## config.mk

```make
export PLATFORM = ihp-sg13g2
export DESIGN_NAME = lane_interleaver
export DESIGN_NICKNAME = d
export VERILOG_FILES = /design/src/rtl/lane_interleaver.sv
export SDC_FILE = /design/constraint.sdc
export NUM_CORES = 1
export LEC_CHECK = 0
export ABC_CLOCK_PERIOD_IN_PS = 4300
export BUFFER_PORTS_ARGS = -buffer_cell sg13g2_buf_2
export CORE_ASPECT_RATIO = 0.5
export CORE_MARGIN = 25
export CORE_UTILIZATION = 29
export CTS_BUF_LIST = sg13g2_buf_8
export DETAILED_ROUTE_END_ITERATION = 16
export SYNTH_ARGS = -nofsm -noshare
export SYNTH_HDL_FRONTEND = slang
export SYNTH_SLANG_ARGS = --single-unit
```

## constraint.sdc

```tcl
create_clock -name clk -period 4.3 [get_ports clk]
set_clock_uncertainty 0.1 [all_clocks]
set_input_delay 0.86 -clock clk [delete_from_list [all_inputs] [get_ports clk]]
set_output_delay 0.86 -clock clk [all_outputs]
set_load 0.05 [all_outputs]
```

## src/rtl/lane_interleaver.sv

```systemverilog
// lane_interleaver: captures one N_LANES-wide frame and serialises it in lane order,
// with valid/ready handshakes on both sides and an optional compact (skip invalid) mode.
module lane_interleaver #(
    parameter int DATA_WIDTH = 8,
    parameter int N_LANES    = 4,
    parameter int LANE_W     = $clog2(N_LANES)
) (
    input  logic                          clk,
    input  logic                          reset_L,
    input  logic                          mode_compact,
    input  logic [N_LANES-1:0]            valid_in,
    input  logic [N_LANES*DATA_WIDTH-1:0] data_in,
    output logic                          in_ready,
    output logic [DATA_WIDTH-1:0]         data_out,
    output logic                          valid_out,
    output logic [LANE_W-1:0]             lane_out,
    output logic                          frame_end,
    input  logic                          out_ready
);
    typedef enum logic {IDLE, DRAIN} state_t;

    state_t                  state, state_nx;
    logic [DATA_WIDTH-1:0]   frame_q [N_LANES];
    logic [N_LANES-1:0]      mask_q;
    logic                    compact_q;
    logic [LANE_W-1:0]       ptr_q, ptr_nx;
    logic [LANE_W-1:0]       first_ptr, above_ptr;
    logic                    has_above, is_last, drain, advance, capture;

    // Lowest set bit of the incoming valids, and lowest mask bit above the pointer.
    always_comb begin
        first_ptr = '0;
        above_ptr = '0;
        has_above = 1'b0;
        for (int i = N_LANES - 1; i >= 0; i--) begin
            if (valid_in[i])
                first_ptr = LANE_W'(i);
            if (mask_q[i] && LANE_W'(i) > ptr_q) begin
                above_ptr = LANE_W'(i);
                has_above = 1'b1;
            end
        end
    end

    assign drain     = (state == DRAIN);
    assign is_last   = compact_q ? !has_above : (ptr_q == LANE_W'(N_LANES - 1));
    assign valid_out = drain && mask_q[ptr_q];
    assign data_out  = valid_out ? frame_q[ptr_q] : '0;
    assign lane_out  = drain ? ptr_q : '0;
    assign frame_end = drain && is_last;
    assign advance   = drain && (out_ready || !valid_out);
    assign in_ready  = reset_L && (!drain || (advance && is_last));
    assign capture   = in_ready && |valid_in;

    always_comb begin
        state_nx = state;
        ptr_nx   = ptr_q;
        if (capture) begin
            state_nx = DRAIN;
            ptr_nx   = mode_compact ? first_ptr : '0;
        end else if (advance && is_last) begin
            state_nx = IDLE;
            ptr_nx   = '0;
        end else if (advance) begin
            ptr_nx   = compact_q ? above_ptr : ptr_q + LANE_W'(1);
        end
    end

    always_ff @(posedge clk or negedge reset_L) begin
        if (!reset_L) begin
            state     <= IDLE;
            ptr_q     <= '0;
            mask_q    <= '0;
            compact_q <= 1'b0;
            for (int i = 0; i < N_LANES; i++)
                frame_q[i] <= '0;
        end else begin
            state <= state_nx;
            ptr_q <= ptr_nx;
            if (capture) begin
                mask_q    <= valid_in;
                compact_q <= mode_compact;
                for (int i = 0; i < N_LANES; i++)
                    frame_q[i] <= data_in[i*DATA_WIDTH +: DATA_WIDTH];
            end
        end
    end
endmodule

```

==> summary.txt, run 1 <==
Clocking
  • CTS Sinks: 40
  • CTS max path bufs: 2
  • CTS H-tree lvls: 3
  • Post-CTS setup buffers: 0
  • Cts hold-fix bufs: 0
  • Cts bufs inserted: 9
  • CTS tree: done
  • Reg clk slew, reported paths: 0.03 ns
  • Number of gates resized after CTS: 0
  • Clock Latency Late Sink: 0.17 ns
  • CTS root buf: buf_8

STA
  • Fmax: 368 MHz
  • Tmin final: 2.71 ns
  • Final setup fails: 0
  • RSZ-0062 raised after global routing: false
  • Worst-margin pin slew: 0.311 ns
  • Relative slew slack: 0.876
  • Setup TNS: 0 ns
  • Pins Over Slew Limit: 0
  • Final hold vios: 0
  • Period utilization: 0.631
  • Max-fanout violation count: 0
  • PnR worst setup slack: 1.59 ns

Die
  • Die width: 210 microns
  • Ports: 53
  • Tap cells: 0
  • Initial Util: 0.308
  • Core box area: 12000 sq um
  • Die area: 27200 sq um
  • Die Y: 130 microns
  • Standard-cell rows: 20

Cells and area
  • Layout cell share with drive strength beyond 1: 0.271
  • Area grow syn2layout: 16.0%
  • Nets: 267
  • Commonest non-fill, non-tap cell in the layout: buf_2
  • Fill cells: 755
  • Commonest non-fill, non-tap cells in the layout: 52 x buf_2, 40 x dfrbpq_1, 39 x mux2_1
  • Ant diodes: 0
  • Non-Filler Instances: 225

Global route
  • Number of global-route vias before repair: 1484
  • Overflow after GRT: 0
  • First-pass GRT wire length: 10.5 mm
  • GRT Resource Usage Total: 0.0348
  • Largest net degree at the start of global routing: 9
  • Initial antenna violation count: 0

Power
  • Power, Total: 1.87 mW
  • Leak pwr: 510 nW
  • Peak supply drop: 2.44 mV
  • Power density over the cells: 435 nW/um^2

Detailed routing
  • Metal3 wire length: 2.49 mm
  • Metal4 Routed Length: 15 microns
  • DR DRC count: 0
  • Number of routed nets with antenna violations: 0
  • Pre-antenna DRT Iters: 4
  • Via Count: 1314
  • DR WL/cell: 31.3 microns
  • DR iter-0 viols: 79
  • Wl on Metal2: 4.54 mm
  • Drt total wl: 7.04 mm
  • DR vias/cell: 5.84

Critical path
  • Crit path capture type: output port
  • Setup CP Type: reg -> out
  • CP Launch Type: flip-flop
  • Crit path DAT: 1.75 ns
  • Setup slack, reg-to-reg: 1.80 ns
  • Max FO, Critical Path: 8
  • Req. time, crit path: 3.34 ns

Place
  • RD Place Congestion: 0.462
  • Placed wire-length estimate: 5.62 mm
  • Dpl cells: 216
  • Dpl ws: 1.71 ns
  • Buffers added on ports: 52

Yosys
  • Biggest area consumer among synthesized cells: dfrbpq_1
  • Synth warn: 1
  • Syn avg cell area: 23.4 sq um
  • Post-Synthesis Cells: 158
  • Synth Cell Area: 3700 sq um
  • Synth unique cells: 24
  • Seq cells post-synth: 40
  • Area fraction of the dominant cell type after synthesis: 0.529
  • Post-synthesis sequential area ratio: 0.529
  • Net Count, Synth: 198
  • Dominant cells by area after synthesis: dfrbpq_1 53%, mux2_1 19%, mux4_1 8.2%

Run
  • Max-cap violations: 0

Outcome
  • Status: finished clean

Min path
  • HP Class: reg -> reg
path summary, 6_finish.rpt:
path	depth (start not counted)	endpoint	from
max	7	in_ready	ptr_q[0]$_DFFE_PN0P_
min	1	frame_q[27]$_DFFE_PN0P_	frame_q[27]$_DFFE_PN0P_
max reg2reg	9	frame_q[19]$_DFFE_PN0P_	ptr_q[0]$_DFFE_PN0P_
min reg2reg	1	frame_q[27]$_DFFE_PN0P_	frame_q[27]$_DFFE_PN0P_
max in group asynchronous	3	frame_q[28]$_DFFE_PN0P_	reset_L
min in group asynchronous	1	frame_q[9]$_DFFE_PN0P_	reset_L
sequential cells by signal, indices dropped and copies added (netlist names):
register   flops
drain          1
frame_q       32
compact_q      1
mask_q         4
ptr_q          2
synth_stat cells (all sizes together):
| master | number |
|---|---|
| a21o | 2 |
| a21oi | 3 |
| a221oi | 1 |
| a22oi | 2 |
| and2 | 3 |
| buf | 9 |
| dfrbpq | 40 |
| inv | 9 |
| mux2 | 39 |
| mux4 | 8 |
| nand2 | 7 |
| nand2b | 2 |
| nand3 | 1 |
| nand4 | 2 |
| nor2 | 7 |
| nor2b | 11 |
| nor3 | 1 |
| nor4 | 1 |
| o21ai | 9 |
| or3 | 1 |
critical path: stages (launching register included):
cell and delay [ns]:
dfrbpq_1 0.37, buf_1 0.31, mux2_1 0.23, a22oi_1 0.11, inv_1 0.05, o21ai_1 0.22
and2_1 0.15, buf_2 0.14
kinds of logic after synthesis:
group / share of synthesized area
multiplexers: 0.274
AND/OR/NAND/NOR: 0.0838
buffers and inverters: 0.0672
AO/OA/AOI/OAI: 0.0461
flip-flops: 0.529
metrics by stage:
step           utilization  cell area, sq um  hold slack [ns]
2_1_floorplan            -              3700            0.198
3_3_place_gp         0.340              4080            0.208
3_5_place_dp         0.340              4080            0.209
4_1_cts              0.358              4290            0.218
5_1_grt              0.358              4290            0.223
6_report             0.358              4290            0.214
routing by layer:
layer   share of wire  GRT usage  vias to the layer above
Metal2           0.64     0.0998                      570
Metal3           0.35     0.0454                        4
Metal4         0.0021          0                        0
Metal5              0          0                        -
Metal1              -          -                      740
report_power, final:
part	total [mW]	switching, mW	internal (mW)
registers	0.852	0.0826	0.769
logic	0.767	0.378	0.389
clock network	0.248	0.0944	0.153
cell type report:
type                       count  area, sq um  area share
multi-input combinational    100         1490       0.348
clock buffer                   9          212      0.0494
sequential                    40         1960       0.456
inverter                       9         49.0      0.0114
timing repair buffer          67          581       0.135
(Power assumes the default switching activity.)
==> run 2: changes to the inputs <==
--- a/config.mk
+++ b/config.mk
@@ -5,7 +5,7 @@
 export SDC_FILE = /design/constraint.sdc
 export NUM_CORES = 1
 export LEC_CHECK = 0
-export ABC_CLOCK_PERIOD_IN_PS = 4300
+export ABC_CLOCK_PERIOD_IN_PS = 2400
 export BUFFER_PORTS_ARGS = -buffer_cell sg13g2_buf_2
 export CORE_ASPECT_RATIO = 0.5
 export CORE_MARGIN = 25
==> constraint.sdc (replaced) <==
create_clock -name clk -period 2.4 [get_ports clk]
set_clock_uncertainty 0.1 [all_clocks]
set_input_delay 0.48 -clock clk [delete_from_list [all_inputs] [get_ports clk]]
set_output_delay 0.48 -clock clk [all_outputs]
set_load 0.05 [all_outputs]
==> summary.txt, run 2 (synthesis gave the netlist of run 1 again) <==
Outcome
  • Status: finished clean

Power
  • Power density over the cells: 777 nW/um^2 (+79%)
  • Clock power share: 0.131 (-0.002)
  • Leak pwr: 509 nW (about the same)
  • Switching portion of total power: 0.297 (-0.000464)
  • Net Sw Power: 0.996 mW (+79%)
  • Int Pwr: 2.36 mW (+80%)
  • Seq pwr share: 0.450 (-0.006)
  • Power, Total: 3.36 mW (+80%)
  • Peak supply drop: 7.94 mV (+230%)
  • Combinational power share: 0.419 (+0.008)

Place
  • Placed wire-length estimate: 5.76 mm (+2.5%)
  • Dpl cells: 219 (+1.4%)
  • Placed inst area: 4110 sq um (+0.62%)
  • Buffers added on ports: 52 (unchanged)
  • RD Place Congestion: 0.457 (-1.1%)
  • Dpl ws: 0.328 ns (-1.38 ns)

Critical path
  • CP Launch Type: flip-flop
  • Max FO, Critical Path: 8 (unchanged)
  • Largest incremental delay on the critical path: 0.27 ns (-0.10 ns)
  • Critical path's slowest cell: and2_1
  • Req. time, crit path: 2.35 ns (-0.99 ns)
  • Crit path capture type: flip-flop
  • R2r worst-path depth: 9 (unchanged)
  • CP cell instances: buf_1, inv_1, o21ai_1, o21ai_1, o21ai_1, and2_1, buf_1, buf_2, mux2_1
  • Critical path buffer and inverter count: 4 (+1)
  • Critical path depth: 9 (+2)
  • Setup CP Type: reg -> reg
  • Crit path DAT: 2.04 ns (+0.29 ns)
  • CP top delay family: buffers and inverters
  • Most frequent CP cell: o21ai_1

Die
  • Die area: 27200 sq um (unchanged)
  • Ports: 53 (unchanged)
  • Initial Util: 0.308 (unchanged)
  • Tap cells: 0 (unchanged)
  • Die width: 210 microns (unchanged)
  • Standard-cell rows: 20 (unchanged)
  • Die Y: 130 microns (unchanged)
  • Core box area: 12000 sq um (unchanged)

Cells and area
  • Biggest regs: frame_q x32, mask_q x4, ptr_q x2
  • Ant diodes: 0 (unchanged)
  • Fill cells: 744 (-1.5%)
  • Area grow syn2layout: 16.7%
  • Nets: 270 (+1.1%)
  • Final core occ: 0.360 (+0.00211)
  • Top reg by flops: frame_q
  • Commonest non-fill, non-tap cells in the layout: 54 x buf_2, 40 x dfrbpq_1, 39 x mux2_1
  • Max FFs per register: 32 (unchanged)
  • Layout cell share with drive strength beyond 1: 0.276 (+0.00520)
  • Non-Filler Instances: 228 (+1.3%)
  • Commonest non-fill, non-tap cell in the layout: buf_2
  • Register Area: 1960 sq um (unchanged)
  • Final Cell Area: 4320 sq um (+0.59%)
  • Multi-input logic area: 1490 sq um (unchanged)

Detailed routing
  • DR vias/cell: 5.92 (+1.3%)
  • Pre-antenna DRT Iters: 4 (unchanged)
  • DR DRC count: 0 (unchanged)
  • Via Count: 1349 (+2.7%)
  • Drt total wl: 7.04 mm (about the same)
  • Metal3 wire length: 2.64 mm (+6.0%)
  • Metal4 Routed Length: 68 microns (+350%)
  • DR WL/cell: 30.9 microns (-1.4%)
  • DR iter-0 viols: 74 (-6.3%)
  • Number of routed nets with antenna violations: 0 (unchanged)
  • Wl on Metal2: 4.33 mm (-4.6%)

Global route
  • Most crowded layer after global routing: Metal2
  • Number of global-route vias before repair: 1481 (-0.20%)
  • Metal3 Use GR: 0.0477 (+0.00236)
  • Metal2 GRT Util: 0.0972 (-0.00269)
  • Overflow after GRT: 0 (unchanged)
  • Largest net degree at the start of global routing: 9 (unchanged)
  • Initial antenna violation count: 0 (unchanged)
  • First-pass GRT wire length: 10.7 mm (+1.8%)
  • GRT Resource Usage Total: 0.0350 (+0.000209)
  • Metal4 Use GR: 0.000633 (+0.000633)

STA
  • Pins Over Slew Limit: 0 (unchanged)
  • Setup TNS: 0 ns (unchanged)
  • Final hold vios: 0 (unchanged)
  • Max-fanout violation count: 0 (unchanged)
  • Tmin final: 2.09 ns
  • Final setup fails: 0 (unchanged)
  • Final Hold Slack: 0.214 ns (-0.000753 ns)
  • RSZ-0062 raised after global routing: false
  • Worst-margin pin slew: 0.288 ns (-0.0235 ns)
  • PnR worst setup slack: 0.311 ns (-1.27 ns)
  • Fmax: 479 MHz
  • Period utilization: 0.870
  • Relative slew slack: 0.885 (+0.00937)

Clocking
  • Clock Latency Late Sink: 0.17 ns (about the same)
  • Cts bufs inserted: 9 (unchanged)
  • Number of gates resized after CTS: 0 (unchanged)
  • Cts hold-fix bufs: 0 (unchanged)
  • Reg clk slew, reported paths: 0.03 ns (about the same)
  • Post-CTS setup buffers: 0 (unchanged)
  • CTS Sinks: 40 (unchanged)
  • CTS root buf: buf_8
  • CTS tree: done
  • CTS H-tree lvls: 3 (unchanged)
  • CTS max path bufs: 2 (unchanged)

Min path
  • HP Class: reg -> reg
  • Min-Delay Path Depth: 1 (unchanged)

Run
  • Max-cap violations: 0 (unchanged)
-- run 2: cell count changes in the layout (fill, tap and decap cells not counted), sizes merged --
cell	before	now
buf	76	79
-- run 2: path summary, 6_finish.rpt --
path / endpoint / slack (ns) / from
min: frame_q[18]$_DFFE_PN0P_ / 0.21 / frame_q[18]$_DFFE_PN0P_
min reg2reg: frame_q[18]$_DFFE_PN0P_ / 0.21 / frame_q[18]$_DFFE_PN0P_
max reg2reg: frame_q[31]$_DFFE_PN0P_ / 0.31 / ptr_q[0]$_DFFE_PN0P_
max in group asynchronous: frame_q[22]$_DFFE_PN0P_ / 1.27 / reset_L
min in group asynchronous: frame_q[10]$_DFFE_PN0P_ / 0.45 / reset_L
max: frame_q[31]$_DFFE_PN0P_ / 0.31 / ptr_q[0]$_DFFE_PN0P_
-- run 2: power by group through the flow --
stage	registers, mW	logic, mW	clock network (mW)
detailed placement	1.52	1.42	0
finish	1.51	1.41	0.439
global placement	1.51	1.41	0
global route	1.54	1.52	0.471
CTS	1.51	1.43	0.448
floorplan	1.46	1.23	0
-- run 2: cell type report --
| class | instances | share of cell area |
|---|---|---|
| inverters | 9 | 0.0113 |
| multi-input cells | 100 | 0.346 |
| flip-flops and latches | 40 | 0.454 |
| clock buffers | 9 | 0.0491 |
| repair buffers | 70 | 0.140 |
-- run 2: worst register-to-register path: cells and delay by family, from the launching register on --
family / cells / stage delay, ns
multiplexers: 1 / 0.18
AND/OR/NAND/NOR: 1 / 0.27
AO/OA/AOI/OAI: 3 / 0.42
flip-flops: 1 / 0.21
buffers and inverters: 4 / 0.79
-- run 2: metal layers --
layer,vias to the layer above,part of all wire
Metal5,-,0
Metal4,0,0.0097
Metal3,19,0.37
Metal2,585,0.62
Metal1,745,-
==> run 3: changes to the inputs <==
--- a/config.mk
+++ b/config.mk
@@ -7,10 +7,11 @@
 export LEC_CHECK = 0
 export ABC_CLOCK_PERIOD_IN_PS = 2400
 export BUFFER_PORTS_ARGS = -buffer_cell sg13g2_buf_2
+export CAP_MARGIN = 0
 export CORE_ASPECT_RATIO = 0.5
 export CORE_MARGIN = 25
 export CORE_UTILIZATION = 29
-export CTS_BUF_LIST = sg13g2_buf_8
+export CTS_BUF_LIST = sg13g2_buf_16
 export DETAILED_ROUTE_END_ITERATION = 16
 export SYNTH_ARGS = -nofsm -noshare
 export SYNTH_HDL_FRONTEND = slang
==> summary.txt, run 3 (synthesis gave the netlist of run 1 again) <==
Outcome
  • Status: finished clean

Clocking
  • CTS root buf: buf_16
  • Clock Latency Late Sink: 0.16 ns (about the same)
  • CTS max path bufs: 2 (unchanged)
  • Number of gates resized after CTS: 0 (unchanged)
  • CTS Sinks: 40 (unchanged)
  • CTS tree: done
  • Cts hold-fix bufs: 0 (unchanged)
  • Post-CTS setup buffers: 0 (unchanged)
  • Cts bufs inserted: 9 (unchanged)
  • Reg clk slew, reported paths: 0.02 ns (about the same)
  • CTS H-tree lvls: 3 (unchanged)

STA
  • Relative slew slack: 0.889 (+0.00373)
  • Final hold vios: 0 (unchanged)
  • Worst-margin pin slew: 0.278 ns (-0.00935 ns)
  • Tmin final: 2.10 ns (+0.0138 ns)
  • Final setup fails: 0 (unchanged)
  • Pins Over Slew Limit: 0 (unchanged)
  • Period utilization: 0.876 (+0.00576)
  • RSZ-0062 raised after global routing: false
  • Setup TNS: 0 ns (unchanged)
  • Fmax: 476 MHz (-0.66%)
  • Max-fanout violation count: 0 (unchanged)

Place
  • RD Place Congestion: 0.457 (unchanged)
  • Buffers added on ports: 52 (unchanged)
  • Placed wire-length estimate: 5.76 mm (unchanged)

Global route
  • GRT Resource Usage Total: 0.0358 (+0.000872)
  • Initial antenna violation count: 0 (unchanged)
  • Overflow after GRT: 0 (unchanged)
  • First-pass GRT wire length: 10.9 mm (+1.6%)
  • Largest net degree at the start of global routing: 9 (unchanged)
  • Number of global-route vias before repair: 1475 (-0.41%)

Critical path
  • Worst r2r src: ptr_q[0]$_DFFE_PN0P_
  • Critical path's slowest cell: and2_1
  • Req. time, crit path: 2.34 ns (about the same)
  • Crit path capture type: flip-flop
  • Setup CP Type: reg -> reg
  • R2r worst-path depth: 9 (unchanged)
  • Max FO, Critical Path: 8 (unchanged)
  • CP Launch Type: flip-flop
  • Most frequent CP cell: o21ai_1
  • Crit path DAT: 2.04 ns (about the same)
  • CP Launch Point: ptr_q[0]$_DFFE_PN0P_
  • CP cell instances: buf_1, inv_1, o21ai_1, o21ai_1, o21ai_1, and2_1, buf_1, buf_2, mux2_1
  • Largest incremental delay on the critical path: 0.27 ns (about the same)

Die
  • Ports: 53 (unchanged)
  • Initial Util: 0.308 (unchanged)
  • Standard-cell rows: 20 (unchanged)
  • Die Y: 130 microns (unchanged)
  • Die area: 27200 sq um (unchanged)
  • Core box area: 12000 sq um (unchanged)
  • Tap cells: 0 (unchanged)
  • Die width: 210 microns (unchanged)

Detailed routing
  • Via Count: 1369 (+1.5%)
  • Wl on Metal2: 4.41 mm (+1.8%)
  • Metal3 wire length: 2.63 mm (-0.38%)
  • Metal4 Routed Length: 99 microns (+46%)
  • DR WL/cell: 31.3 microns (+1.4%)
  • Uppermost layer routed: Metal4
  • DR iter-0 viols: 84 (+14%)
  • Drt total wl: 7.13 mm (+1.4%)
  • DR vias/cell: 6.00 (+1.5%)
  • Pre-antenna DRT Iters: 5 (+1)
  • DR DRC count: 0 (unchanged)
  • Number of routed nets with antenna violations: 0 (unchanged)

Cells and area
  • Max FFs per register: 32 (unchanged)
  • Layout cell share with drive strength beyond 1: 0.276 (unchanged)
  • Commonest non-fill, non-tap cells in the layout: 54 x buf_2, 40 x dfrbpq_1, 39 x mux2_1
  • Area grow syn2layout: 22.0%
  • Commonest non-fill, non-tap cell in the layout: buf_2
  • Top reg by flops: frame_q
  • Ant diodes: 0 (unchanged)
  • Final core occ: 0.376 (+0.0163)
  • Biggest regs: frame_q x32, mask_q x4, ptr_q x2
  • Nets: 270 (unchanged)

Min path
  • HP Class: reg -> reg
  • HP Start: frame_q[18]$_DFFE_PN0P_
  • Min-Delay Path Depth: 1 (unchanged)

Power
  • Peak supply drop: 4.70 mV (-41%)
  • Leak pwr: 503 nW (-1.3%)
  • Power density over the cells: 814 nW/um^2 (+4.8%)
  • Power, Total: 3.67 mW (+9.5%)

Run
  • Max-cap violations: 0 (unchanged)
run 3: changes by cell type in the layout (fill, tap and decap cells not counted):
cell    change
buf_16      +9
buf_8       -9
run 3: final timing paths:
kind	end	slack, ns
setup / recovery	frame_q[31]$_DFFE_PN0P_	0.30
hold / removal	frame_q[18]$_DFFE_PN0P_	0.21
setup reg to reg	frame_q[31]$_DFFE_PN0P_	0.30
hold reg to reg	frame_q[18]$_DFFE_PN0P_	0.21
max in group asynchronous	frame_q[18]$_DFFE_PN0P_	1.26
min in group asynchronous	frame_q[10]$_DFFE_PN0P_	0.46
run 3: per-layer routing:
metal / GRT usage / up-vias
Metal4: 0 / 0
Metal2: 0.102 / 604
Metal5: 0 / -
Metal1: - / 741
Metal3: 0.0474 / 24
run 3: where the power goes:
| part | total (mW) | switching, mW | internal (mW) |
|---|---|---|---|
| logic | 1.41 | 0.704 | 0.706 |
| registers | 1.51 | 0.133 | 1.38 |
| clock network | 0.753 | 0.209 | 0.543 |
| total | 3.67 | 1.05 | 2.63 |
run 3: final cells by class:
| cell class | instances | area (sq um) |
|---|---|---|
| repair buffers | 70 | 606 |
| flip-flops and latches | 40 | 1960 |
| multi-input cells | 100 | 1490 |
| clock buffers | 9 | 408 |
| inverters | 9 | 49.0 |
| fillers | 733 | 7500 |
run 3: critical path: cells and delay by family (launching register included):
family,cells,cell delay [ns]
compound gates,3,0.42
buf+inv,4,0.79
flops,1,0.21
mux,1,0.18
simple gates,1,0.27
run 3: per-stage QoR:
| stage | setup WS [ns] | hold slack, ns | instances | area [sq um] |
|---|---|---|---|---|
| final | 0.297 | 0.213 | 228 | 4520 |
| after global routing | 0.145 | 0.227 | 228 | 4520 |
| after CTS | 0.321 | 0.217 | 228 | 4520 |
| after detailed placement | 0.328 | 0.210 | 219 | 4110 |
| after global placement | 0.428 | 0.208 | 219 | 4110 |
| after floorplan | 0.676 | 0.198 | 158 | 3700 |
